[src/rtl/mips_pkg.sv]
// Shared definitions for the multicycle MIPS core: FSM states, opcode/funct
// encodings, ALU operations and immediate sign extension.
package mips_pkg;

  typedef enum logic [2:0] {
    S_FETCH,
    S_DECODE,
    S_EXEC,
    S_MEM,
    S_WB,
    S_HALT
  } state_t;

  typedef enum logic [2:0] {
    ALU_ADD,
    ALU_SUB,
    ALU_AND,
    ALU_OR,
    ALU_SLT
  } alu_op_t;

  localparam logic [5:0] OP_RTYPE = 6'h00;
  localparam logic [5:0] OP_J     = 6'h02;
  localparam logic [5:0] OP_BEQ   = 6'h04;
  localparam logic [5:0] OP_ADDI  = 6'h08;
  localparam logic [5:0] OP_LW    = 6'h23;
  localparam logic [5:0] OP_SW    = 6'h2B;

  localparam logic [5:0] FN_ADD = 6'h20;
  localparam logic [5:0] FN_SUB = 6'h22;
  localparam logic [5:0] FN_AND = 6'h24;
  localparam logic [5:0] FN_OR  = 6'h25;
  localparam logic [5:0] FN_SLT = 6'h2A;

  // Wide result so callers can size-cast down to any XLEN up to 64.
  function automatic logic [63:0] sign_ext16(input logic [15:0] imm);
    return {{48{imm[15]}}, imm};
  endfunction

endpackage

[src/rtl/mips_alu.sv]
// Combinational XLEN-bit ALU: add, sub, and, or, signed set-less-than.
module mips_alu
  import mips_pkg::*;
#(
  parameter int XLEN = 32
) (
  input  logic [XLEN-1:0] a,
  input  logic [XLEN-1:0] b,
  input  alu_op_t         op,
  output logic [XLEN-1:0] y,
  output logic            zero
);

  always_comb begin
    y = '0;
    case (op)
      ALU_ADD: y = a + b;
      ALU_SUB: y = a - b;
      ALU_AND: y = a & b;
      ALU_OR:  y = a | b;
      ALU_SLT: y = {{(XLEN-1){1'b0}}, ($signed(a) < $signed(b))};
      default: y = '0;
    endcase
  end

  assign zero = (y == '0);

endmodule

[src/rtl/mips_mc_core.sv]
// Multicycle MIPS core: one FSM steps fetch/decode/execute/memory/writeback,
// tolerating wait states on both memory handshakes.
module mips_mc_core
  import mips_pkg::*;
#(
  parameter int PC_W = 8,
  parameter int XLEN = 32
) (
  input  logic            clk,
  input  logic            rst_n,
  output logic            imem_req,
  output logic [PC_W-1:0] imem_addr,
  input  logic            imem_ack,
  input  logic [31:0]     imem_rdata,
  output logic            dmem_req,
  output logic            dmem_we,
  output logic [XLEN-1:0] dmem_addr,
  output logic [XLEN-1:0] dmem_wdata,
  input  logic            dmem_ack,
  input  logic [XLEN-1:0] dmem_rdata,
  output logic [4:0]      rf_ra1,
  output logic [4:0]      rf_ra2,
  input  logic [XLEN-1:0] rf_rd1,
  input  logic [XLEN-1:0] rf_rd2,
  output logic            rf_we,
  output logic [4:0]      rf_wa,
  output logic [XLEN-1:0] rf_wd,
  output logic [PC_W-1:0] pc,
  output logic            retired,
  output logic            halted,
  output logic            illegal
);

  state_t          state_reg;
  logic [PC_W-1:0] pc_reg;
  logic [31:0]     ir_reg;
  logic [XLEN-1:0] a_reg;
  logic [XLEN-1:0] b_reg;
  logic [XLEN-1:0] alu_out_reg;
  logic [XLEN-1:0] mdr_reg;
  logic            run_reg;
  logic            illegal_reg;

  logic [5:0]      op;
  logic [5:0]      funct;
  logic [4:0]      rt;
  logic [4:0]      rd;
  logic [4:0]      wb_addr;
  logic [XLEN-1:0] imm_ext;
  logic [XLEN-1:0] alu_b;
  logic [XLEN-1:0] alu_y;
  logic            alu_zero;
  alu_op_t         alu_op;
  logic            legal;

  assign op      = ir_reg[31:26];
  assign funct   = ir_reg[5:0];
  assign rt      = ir_reg[20:16];
  assign rd      = ir_reg[15:11];
  assign imm_ext = XLEN'(sign_ext16(ir_reg[15:0]));

  always_comb begin
    legal  = 1'b0;
    alu_op = ALU_ADD;
    case (op)
      OP_RTYPE: begin
        legal = 1'b1;
        case (funct)
          FN_ADD:  alu_op = ALU_ADD;
          FN_SUB:  alu_op = ALU_SUB;
          FN_AND:  alu_op = ALU_AND;
          FN_OR:   alu_op = ALU_OR;
          FN_SLT:  alu_op = ALU_SLT;
          default: legal = 1'b0;
        endcase
      end
      OP_ADDI, OP_LW, OP_SW, OP_J: legal = 1'b1;
      OP_BEQ: begin
        legal  = 1'b1;
        alu_op = ALU_SUB;
      end
      default: legal = 1'b0;
    endcase
  end

  // R-type and beq compare registers; everything else uses the immediate.
  assign alu_b = (op == OP_RTYPE || op == OP_BEQ) ? b_reg : imm_ext;

  mips_alu #(.XLEN(XLEN)) u_alu (
    .a    (a_reg),
    .b    (alu_b),
    .op   (alu_op),
    .y    (alu_y),
    .zero (alu_zero)
  );

  always_ff @(posedge clk or negedge rst_n) begin
    if (!rst_n) begin
      state_reg   <= S_FETCH;
      pc_reg      <= '0;
      ir_reg      <= '0;
      a_reg       <= '0;
      b_reg       <= '0;
      alu_out_reg <= '0;
      mdr_reg     <= '0;
      run_reg     <= 1'b0;
      illegal_reg <= 1'b0;
    end else if (!run_reg) begin
      run_reg <= 1'b1;
    end else begin
      case (state_reg)
        S_FETCH: begin
          if (imem_ack) begin
            ir_reg    <= imem_rdata;
            pc_reg    <= pc_reg + PC_W'(1);
            state_reg <= S_DECODE;
          end
        end
        S_DECODE: begin
          a_reg <= rf_rd1;
          b_reg <= rf_rd2;
          if (!legal) begin
            illegal_reg <= 1'b1;
            state_reg   <= S_HALT;
          end else if (op == OP_J) begin
            pc_reg    <= ir_reg[PC_W-1:0];
            state_reg <= S_FETCH;
          end else begin
            state_reg <= S_EXEC;
          end
        end
        S_EXEC: begin
          alu_out_reg <= alu_y;
          if (op == OP_BEQ) begin
            // pc already points past the branch, so the offset is relative to it.
            if (alu_zero) pc_reg <= pc_reg + imm_ext[PC_W-1:0];
            state_reg <= S_FETCH;
          end else if (op == OP_LW || op == OP_SW) begin
            state_reg <= S_MEM;
          end else begin
            state_reg <= S_WB;
          end
        end
        S_MEM: begin
          if (dmem_ack) begin
            if (op == OP_SW) begin
              state_reg <= S_FETCH;
            end else begin
              mdr_reg   <= dmem_rdata;
              state_reg <= S_WB;
            end
          end
        end
        S_WB:    state_reg <= S_FETCH;
        S_HALT:  state_reg <= S_HALT;
        default: state_reg <= S_HALT;
      endcase
    end
  end

  assign wb_addr = (op == OP_RTYPE) ? rd : rt;

  // Requests and strobes are gated by rst_n so they drop the instant reset asserts.
  assign imem_req   = rst_n && run_reg && (state_reg == S_FETCH);
  assign imem_addr  = pc_reg;
  assign dmem_req   = rst_n && (state_reg == S_MEM);
  assign dmem_we    = (state_reg == S_MEM) && (op == OP_SW);
  assign dmem_addr  = alu_out_reg;
  assign dmem_wdata = b_reg;
  assign rf_ra1     = ir_reg[25:21];
  assign rf_ra2     = ir_reg[20:16];
  assign rf_we      = rst_n && (state_reg == S_WB) && (wb_addr != 5'd0);
  assign rf_wa      = wb_addr;
  assign rf_wd      = (op == OP_LW) ? mdr_reg : alu_out_reg;
  assign pc         = pc_reg;
  assign halted     = (state_reg == S_HALT);
  assign illegal    = illegal_reg;

  assign retired = rst_n && (
      ((state_reg == S_DECODE) && legal && (op == OP_J)) ||
      ((state_reg == S_EXEC) && (op == OP_BEQ)) ||
      ((state_reg == S_MEM) && dmem_ack && (op == OP_SW)) ||
      (state_reg == S_WB));

endmodule

[config.mk]
export PLATFORM = ihp-sg13g2
export DESIGN_NAME = mips_mc_core
export DESIGN_NICKNAME = d
export VERILOG_FILES = /design/src/rtl/mips_pkg.sv /design/src/rtl/mips_alu.sv /design/src/rtl/mips_mc_core.sv
export SDC_FILE = /design/constraint.sdc
export NUM_CORES = 1
export LEC_CHECK = 0
export BUFFER_PORTS_ARGS = -buffer_cell sg13g2_buf_2
export CORE_ASPECT_RATIO = 1.75
export CORE_MARGIN = 17
export CORE_UTILIZATION = 45
export CTS_BUF_LIST = sg13g2_buf_8 sg13g2_buf_16
export CTS_CLUSTER_SIZE = 6
export DETAILED_ROUTE_END_ITERATION = 10
export PLACE_DENSITY = 0.65
export SYNTH_ARGS = -nofsm -noshare
export SYNTH_HDL_FRONTEND = slang
export SYNTH_SLANG_ARGS = --single-unit
[constraint.sdc]
create_clock -name clk -period 3.7 [get_ports clk]
set_input_delay 0.37 -clock clk [delete_from_list [all_inputs] [get_ports clk]]
set_output_delay 0.37 -clock clk [all_outputs]
set_load 0.03 [all_outputs]
==> impl_metrics.ini, run 1 <==
[routing]
vias_per_cell = 6.47
drc = 0
dr.pass1.iters = 5
vias = 17500
drt_first_iter_violations = 1345
wl_um = 74900
drt-wirelength-per-cell_um = 27.6
antenna_left = 0

[critical_path]
slowest_delay_ns = 0.25
cp.required_ns = 3.86
path_max_fanout = 6
startpoint_type = flop
cp_data_arrival_time_ns = 3.94
setup.reg_to_reg.worst_slack_ns = -0.08
cpLargestDelayFamily = compound AO/OA/AOI/OAI gates
path_class = flop to flop
r2r_end = imem_addr[5]
reg2reg_depth = 25
end_kind = flop
r2r-start = ir_reg[29]
crit_top_cell = a221oi_1
crit_buf_inv = 7
cp_slowest_cell = a221oi_1

[final_layout]
final-seq-area_um2 = 8480
multi_input_area_um2 = 16500
design_area_um2 = 34600
diodes = 0
drive_gt1_share_pct = 15.8
fillers = 3500
nets = 2832
syn_to_final_growth_pct = 24.3

[hold_path]
holdPathStages = 3
worstHoldStart = rf_rd1[1]
holdPathEnd = a_reg[1]
hp-class = input port to flop

[die]
core-area_um2 = 61000
die_x_um = 222
initial_core_util_pct = 45.7
io_pins = 266
nWellTaps = 0
dieArea_um2 = 80700
die_h_um = 363
rows = 86

[clocking]
post_cts_hold_buffer_count = 0
clock-sinks = 173
cts_tree = built
worstSkewPairLatency_ns = 0.31
cts_max_path_buffers = 3
clkSlewWorstSetupHoldPaths_ns = 0.02
numCtsBuffers = 49
h-tree-depth = 5
cts-root-buf = buf_16

[pwr]
p_switching_w = 0.000800
pwr-share-seq_pct = 47.2
swShare_pct = 15.2
p_clk_share_pct = 51.3
cellLeakagePower_nw = 1850
power_w = 0.00525
peakVddDrop_mv = 4.88
p_int_w = 0.00445
powerDensity_nw_per_um2 = 151
combPwrFrac_pct = 1.5

[global_route]
grt_use_total_pct = 12.0
grt_max_degree = 17
grt_pass1_vias = 16500
grt_first_pass_wirelength_um = 114000
grt-ovfl-total = 0
antenna_found_initial = 0

[timing]
timing.fmax_mhz = 265
drv_fanout = 1
rsz0062_at_grt = true
setup_ws_ns = -0.0799
whs_ns = 0.233
fin_skew_ns = 0.00924
worstMarginPinSlew_ns = 0.834
slew-limit-headroom_pct = 66.8
finalCritPeriodShare_pct = 102
setup_viol = 8
hold_viol = 0
slew_violations = 0
period_minus_slack_ns = 3.78

[synthesis]
syn_nets = 2230
syn_inst = 2098
yosysSeqAreaShare_pct = 30.4
yosys_register_bits = 173
synth_flop_cell = dfrbpq_1
yosysWarnings = 1
synth_cell_types = 38
syn_area_per_cell_um2 = 13.3
syn-cell-area_um2 = 27900

[place]
port_buffers = 265
place_hpwl_um = 61800
dpl_cell_area_um2 = 31800
routabilityCongestion = 0.543

[flow_run]
cap_violations = 0

[outcome]
violations = max-fanout violations, negative setup slack
outcome = finished, violations left
==> area by class of cell <==
class	instances	share of cell area [%]
clock buffers	49	6.41
inverters	67	1.05
multi-input cells	1549	47.5
clock inverters	13	0.204
flip-flops and latches	173	24.5
tie cells	1	0.0209
repair buffers	859	20.3
==> per-layer routing <==
layer	up-vias	global-route usage (%)	wire, um
Metal5	-	0	95
Metal4	12	1.05	6050
Metal3	879	16.9	29800
Metal2	7954	31.4	39000
Metal1	8688	-	-
==> power groups by stage <==
stage | sequential (W) | clock [W] | combinational, W
global placement | 0.00250 | 0 | 0.0000781
global route | 0.00248 | 0.00280 | 0.0000862
finish | 0.00248 | 0.00269 | 0.0000792
detailed placement | 0.00250 | 0 | 0.0000796
floorplan | 0.00250 | 0 | 0.00000137
CTS | 0.00248 | 0.00271 | 0.0000801
==> worst max path at each step <==
stage | slack, ns | from | endpoint | cells after the start
2_1_floorplan | 0.44 | dmem_wdata[0] | imem_addr[0] | 22
3_3_place_gp | -0.15 | ir_reg[26] | imem_addr[2] | 20
3_5_place_dp | -0.21 | ir_reg[26] | imem_addr[2] | 23
4_1_cts | -0.05 | ir_reg[27] | imem_addr[5] | 25
5_1_grt | -0.31 | ir_reg[27] | imem_addr[5] | 25
6_report | -0.08 | ir_reg[29] | imem_addr[5] | 25
==> worst reg2reg max path, delay by kind of cell (launching register included) <==
kind	cells	stage delay, ns
AO/OA/AOI/OAI	8	1.37
buffers and inverters	7	0.79
flip-flops	1	0.19
AND/OR/NAND/NOR	10	1.28
==> repair_timing <==
item,CTS,global route
hold endpoints to repair,0,0
pin swaps,33,47
setup buffers,40,18
endpoints found under the setup margin,8,10
gates resized for setup,17,11
==> synth_stat cells, types with 25 or more instances <==
library cell    n  area share, %
nor2_1        148            3.9
a21oi_1       131            4.3
nand2_1       214            5.6
inv_1          67            1.3
buf_1         224            5.8
nand3_1        96            3.1
buf_2          54            1.8
nand2b_1       45            1.5
nand4_1        36            1.4
dfrbpq_1      173             30
nor3_1         73            2.4
nor4_1         31            1.2
a22oi_1        44            1.7
a221oi_1       59            3.1
and2_1         40            1.3
a21o_1         51            2.3
mux2_1        172             11
o21ai_1       240            7.8
or2_1          25           0.81
xnor2_1        32            1.7
==> through the flow <==
step / utilization [%] / setup TNS (ns) / setup slack, ns / instances
2_1_floorplan: - / 0 / 0.435 / 2098
3_3_place_gp: 52.1 / -0.993 / -0.150 / 2592
3_5_place_dp: 52.1 / -1.39 / -0.207 / 2592
4_1_cts: 56.5 / -0.235 / -0.0451 / 2694
5_1_grt: 56.8 / -2.20 / -0.306 / 2711
6_report: 56.8 / -0.480 / -0.0799 / 2711
==> cells by family (layout without fill, tap and decap cells) <==
| kind of cell | Yosys count | in the layout | share of synthesized area, % |
|---|---|---|---|
| and+or+nand+nor | 807 | 807 | 26.0 |
| AOI/OAI and AO/OA | 527 | 527 | 19.3 |
| buffers and inverters | 375 | 988 | 10.8 |
| muxes | 173 | 173 | 11.3 |
| DFF | 173 | 173 | 30.4 |
| xor gates and xnor gates | 42 | 42 | 2.19 |
| other | 1 | 1 | 0.0260 |
==> cells in the final DEF, fill, tap and decap left out, types with 51 or more instances in the layout <==
cell	instances
a21o_1	51
mux2_1	171
nor2_1	146
nor3_1	71
buf_1	517
inv_1	80
nand2_1	213
a221oi_1	59
dfrbpq_1	170
o21ai_1	240
buf_2	321
a21oi_1	128
nand3_1	96
(Power assumes the default switching activity.)
==> inputs of run 2 (changes only) <==
SETUP_SLACK_MARGIN = 0.2   (was unset)
==> run 2 against run 1 <==
  * Sequential power hardly changed
  * Cell count is 0.33% higher
  * First-iteration DRC count is 0.74% lower
  * Critical path depth is 2 higher
  * Non-clock buffer count is 9 higher
  * Largest cell class unchanged
  * The flow still finishes with violations (max-fanout violations, negative setup slack)
  * Clock skew is 0.00077 ns higher
  * Hold slack worse by 0.00094 ns
  * Setup slack worse by 0.067 ns
  * Sequential share of layout area is 0.11 points lower
  * Highest routed layer unchanged
  * Global-route usage hardly changed
  * Critical endpoint is now imem_addr[0]
  * Wire length is 0.35% higher
==> impl_metrics.ini, run 2 (synthesis gave the netlist of run 1 again) <==
[die]
rows = 86
core-area_um2 = 61000
die_h_um = 363
io_pins = 266
dieArea_um2 = 80700
die_x_um = 222
nWellTaps = 0
initial_core_util_pct = 45.7

[critical_path]
end_kind = flop
setup.reg_to_reg.worst_slack_ns = -0.15
reg2reg_depth = 27
crit_top_cell = buf_2
crit_buf_inv = 9
r2r_end = imem_addr[0]
cp.required_ns = 3.88
path_class = flop to flop
startpoint_type = flop
path_max_fanout = 4
cp_data_arrival_time_ns = 4.02
slowest_delay_ns = 0.28
r2r-start = ir_reg[27]
cp_slowest_cell = or4_1
cpLargestDelayFamily = simple AND/OR/NAND/NOR gates

[routing]
drc = 0
vias_per_cell = 6.49
drt-wirelength-per-cell_um = 27.6
antenna_left = 0
vias = 17600
drt_first_iter_violations = 1335
dr.pass1.iters = 7
wl_um = 75200

[timing]
finalCritPeriodShare_pct = 104
setup_viol = 8
fin_skew_ns = 0.0100
setup_ws_ns = -0.147
slew-limit-headroom_pct = 66.8
drv_fanout = 1
rsz0062_at_grt = true
whs_ns = 0.232
worstMarginPinSlew_ns = 0.831
timing.fmax_mhz = 260
period_minus_slack_ns = 3.85
slew_violations = 0
hold_viol = 0

[pwr]
peakVddDrop_mv = 4.91
powerDensity_nw_per_um2 = 151
cellLeakagePower_nw = 1850
power_w = 0.00525

[place]
port_buffers = 265
dpl_cell_area_um2 = 31800
routabilityCongestion = 0.543
place_hpwl_um = 61800

[final_layout]
syn_to_final_growth_pct = 24.9
design_area_um2 = 34800
diodes = 0
nets = 2841
final_common_cell = buf_1
final_cell_mix = 520 x buf_1, 326 x buf_2, 240 x o21ai_1, 211 x nand2_1, 171 x mux2_1
fin_util_pct = 57.0
fillers = 3498
drive_gt1_share_pct = 16.2

[clocking]
post_cts_hold_buffer_count = 0
h-tree-depth = 5
clock-sinks = 173
clkSlewWorstSetupHoldPaths_ns = 0.03
cts-root-buf = buf_16
worstSkewPairLatency_ns = 0.31
numCtsBuffers = 49
cts_tree = built
cts_max_path_buffers = 3

[global_route]
grt_pass1_vias = 16500
grt-ovfl-total = 0
grt_max_degree = 17
grt_first_pass_wirelength_um = 114000
grt_use_total_pct = 12.0
antenna_found_initial = 0

[flow_run]
cap_violations = 0

[outcome]
outcome = finished, violations left
violations = max-fanout violations, negative setup slack

[hold_path]
holdPathEnd = a_reg[13]
worstHoldStart = rf_rd1[13]
hp-class = input port to flop
holdPathStages = 3
## run 2: changes by cell type in the layout (fill, tap and decap cells not counted), sizes merged
cell	before	now
buf	908	917
## run 2: final cells by class
cell class                 instances  area [um^2]  area share [%]
inverter                          67          365            1.05
sequential                       173         8480            24.4
clock inverter                    13         70.8           0.203
clock buffer                      49         2220            6.39
timing repair buffer             868         7170            20.6
tie                                1         7.26          0.0209
multi-input combinational       1549        16500            47.4
## run 2: how the worst max path moves through the flow
| stage | from | to | slack, ns | cells past startpoint |
|---|---|---|---|---|
| 2_1_floorplan | dmem_wdata[0] | imem_addr[0] | 0.44 | 22 |
| 3_3_place_gp | ir_reg[26] | imem_addr[2] | -0.15 | 20 |
| 6_report | ir_reg[27] | imem_addr[0] | -0.15 | 27 |
| 5_1_grt | ir_reg[27] | imem_addr[5] | -0.31 | 25 |
| 3_5_place_dp | ir_reg[26] | imem_addr[2] | -0.21 | 23 |
| 4_1_cts | ir_reg[27] | imem_addr[5] | -0.05 | 25 |
## run 2: metrics by stage
| step | TNS [ns] | instances | setup slack, ns |
|---|---|---|---|
| 2_1_floorplan | 0 | 2098 | 0.435 |
| 3_3_place_gp | -0.993 | 2592 | -0.150 |
| 3_5_place_dp | -1.39 | 2592 | -0.207 |
| 4_1_cts | -0.235 | 2700 | -0.0451 |
| 5_1_grt | -2.22 | 2720 | -0.306 |
| 6_report | -0.830 | 2720 | -0.147 |
## run 2: per-layer routing
| layer | vias up | GRT usage, % | wire, um |
|---|---|---|---|
| Metal1 | 8703 | - | - |
| Metal2 | 8045 | 31.4 | 39100 |
| Metal3 | 893 | 16.9 | 29900 |
| Metal4 | 3 | 1.03 | 6150 |
| Metal5 | - | 0 | 26 |
## run 2: where the power goes
part / switching (W) / internal, W
Sequential: 0.000000217 / 0.00248
Clock: 0.000763 / 0.00193
Combinational: 0.0000395 / 0.0000391
Total: 0.000802 / 0.00445
## run 2: worst reg2reg max path: stages, from the launching register on
cell	delay [ns]
dfrbpq_2	0.19
or3_1	0.18
buf_2	0.10
buf_1	0.10
nor4_1	0.16
nor3_1	0.10
buf_1	0.10
or4_1	0.24
buf_2	0.10
nand4_1	0.05
nand3b_1	0.14
buf_2	0.13
buf_1	0.08
o21ai_1	0.09
a21o_1	0.15
o21ai_1	0.08
a21oi_1	0.11
xnor2_1	0.12
a221oi_1	0.22
buf_2	0.14
buf_1	0.07
nand4_1	0.11
or4_1	0.28
or4_1	0.19
nor4_2	0.09
buf_2	0.15
and4_1	0.18
o21ai_1	0.06
## run 2: repair_timing
item | CTS | global route
gates resized for setup | 20 | 26
pin swaps | 42 | 64
setup buffers | 46 | 20
setup endpoints to repair | 9 | 13
endpoints found under the hold margin | 0 | 0
==> inputs of run 3 (changes only) <==
CORE_UTILIZATION = 60   (was 45)
PLACE_DENSITY = 0.84   (was 0.65)
REMOVE_ABC_BUFFERS = 1   (was unset)
==> run 3 against run 2 <==
  * The run still ends with max-fanout violations, negative setup slack unresolved
  * Register-to-register slack lost 0.03 ns
  * Clock skew is essentially flat
  * Wire length grew 3.9%
  * Die area shrank 22%
  * Fmax shrank 0.82%
  * Cell count shrank 3.1%
  * Via count grew 5.8%
  * Total power shrank 0.16%
  * First-iteration DRC count grew 39%
  * Largest power group unchanged
==> impl_metrics.ini, run 3 (synthesis gave the netlist of run 1 again) <==
[timing]
worstMarginPinSlew_ns = 0.821
timing.fmax_mhz = 258
slew_violations = 0
finalCritPeriodShare_pct = 105
setup_viol = 10
rsz0062_at_grt = true
period_minus_slack_ns = 3.88
hold_viol = 0
slew-limit-headroom_pct = 67.3
final.setup.tns_ns = -1.20
whs_ns = 0.230
setup_ws_ns = -0.178
fin_skew_ns = 0.0101
drv_fanout = 1

[final_layout]
drive_gt1_share_pct = 18.0
syn_to_final_growth_pct = 23.6
final_common_cell = buf_1
nets = 2758
final_cell_mix = 422 x buf_1, 332 x buf_2, 240 x o21ai_1, 209 x nand2_1
layoutNonFillerInstCount = 2637
fillers = 1961
diodes = 0

[routing]
drc = 0
vias = 18700
wl_um = 78100
drt-wirelength-per-cell_um = 29.6
drt_first_iter_violations = 1857
vias_per_cell = 7.08
dr.pass1.iters = 5
antenna_left = 0

[global_route]
gr-max-usage-layer = Metal2
grt-ovfl-total = 0
antenna_found_initial = 0
grt_pass1_vias = 16800
metal4_usage_pct = 3.40
grt_max_degree = 17
use_metal2_pct = 43.5
grt_use_total_pct = 16.0
grt_first_pass_wirelength_um = 118000
use_metal3_pct = 19.9

[die]
initial_core_util_pct = 61.4
die_h_um = 319
nWellTaps = 0
core-area_um2 = 45400
io_pins = 266
dieArea_um2 = 62800
die_x_um = 197
rows = 74

[pwr]
cellLeakagePower_nw = 953
powerDensity_nw_per_um2 = 152
p_switching_w = 0.000795
combPwrFrac_pct = 1.5
pwr-share-seq_pct = 47.3
p_clk_share_pct = 51.2
swShare_pct = 15.2
p_int_w = 0.00444
power_w = 0.00524
peakVddDrop_mv = 7.30

[clocking]
worstSkewPairLatency_ns = 0.30
cts-root-buf = buf_16
cts_max_path_buffers = 3
clkSlewWorstSetupHoldPaths_ns = 0.02
clock-sinks = 173
h-tree-depth = 5
numCtsBuffers = 49
cts_tree = built
post_cts_hold_buffer_count = 0

[critical_path]
end_kind = flop
slowest_delay_ns = 0.24
cp_slowest_cell = nor4_1
crit_end = imem_addr[2]
r2r_end = imem_addr[2]
crit_start = ir_reg[29]
startpoint_type = flop
crit_top_cell = buf_2
reg2reg_depth = 30
cp.required_ns = 3.85
cp_data_arrival_time_ns = 4.03
setup.reg_to_reg.worst_slack_ns = -0.18
path_max_fanout = 6
r2r-start = ir_reg[29]
path_class = flop to flop

[outcome]
outcome = finished, violations left
violations = max-fanout violations, negative setup slack

[place]
port_buffers = 265
place_inst = 2481
place_hpwl_um = 60200
routabilityCongestion = 0.564

[flow_run]
cap_violations = 0

[hold_path]
hp-class = input port to flop
-- run 3: changes by cell type in the layout (fill, tap and decap cells not counted), moves of 8 or more --
cell | before | now
buf_1 | 520 | 422
a21oi_1 | 128 | 119
a21oi_2 | 5 | 14
buf_4 | 9 | 17
-- run 3: worst min path at each step --
stage	cells past startpoint	from	slack, ns	endpoint
6_report	3	rf_rd1[29]	0.23	a_reg[29]
2_1_floorplan	1	mdr_reg[0]	0.30	mdr_reg[0]
5_1_grt	3	rf_rd1[17]	0.19	a_reg[17]
3_5_place_dp	1	illegal	0.28	illegal
3_3_place_gp	1	illegal	0.27	illegal
4_1_cts	3	rf_rd1[29]	0.18	a_reg[29]
-- run 3: timing repair --
item	in CTS	in global routing
gates resized for setup	67	15
cloned	0	0
endpoints found under the hold margin	0	0
setup buffers	73	21
pin swaps	65	29
setup endpoints to repair	9	13
-- run 3: layout make-up --
class	count	area (um^2)	area share, %
clock inverter	13	70.8	0.205
tie	1	7.26	0.0211
timing repair buffer	785	6670	19.4
multi-input combinational	1549	16600	48.3
clock buffer	49	2220	6.45
sequential	173	8480	24.6
inverter	67	365	1.06
-- run 3: through the flow --
step           utilization (%)  cell area [um^2]  setup WS [ns]
2_1_floorplan                -             25200         -0.719
3_3_place_gp              68.2             31000         0.0656
3_5_place_dp              68.2             31000        -0.0793
4_1_cts                   75.4             34200          0.100
5_1_grt                   75.9             34400         -0.323
6_report                  75.9             34400         -0.178
-- run 3: power groups by stage --
stage	Combinational (W)	Clock [W]	Sequential, W
floorplan	0.00000133	0	0.00250
global placement	0.0000772	0	0.00250
detailed placement	0.0000794	0	0.00250
CTS	0.0000804	0.00268	0.00248
global route	0.0000866	0.00278	0.00248
finish	0.0000804	0.00268	0.00248
-- run 3: layer usage --
metal / vias to the layer above / share of wire, % / wire [um]
Metal5: - / 0.19 / 151
Metal4: 34 / 16 / 12700
Metal3: 1733 / 36 / 28000
Metal2: 8371 / 48 / 37200
Metal1: 8535 / - / -
-- run 3: worst max-delay path: cells and delay by family (launching register included) --
kind	cells	cell delay [ns]
AOI/OAI and AO/OA	7	0.88
buffers and inverters	12	1.26
DFF	1	0.18
and+or+nand+nor	11	1.44
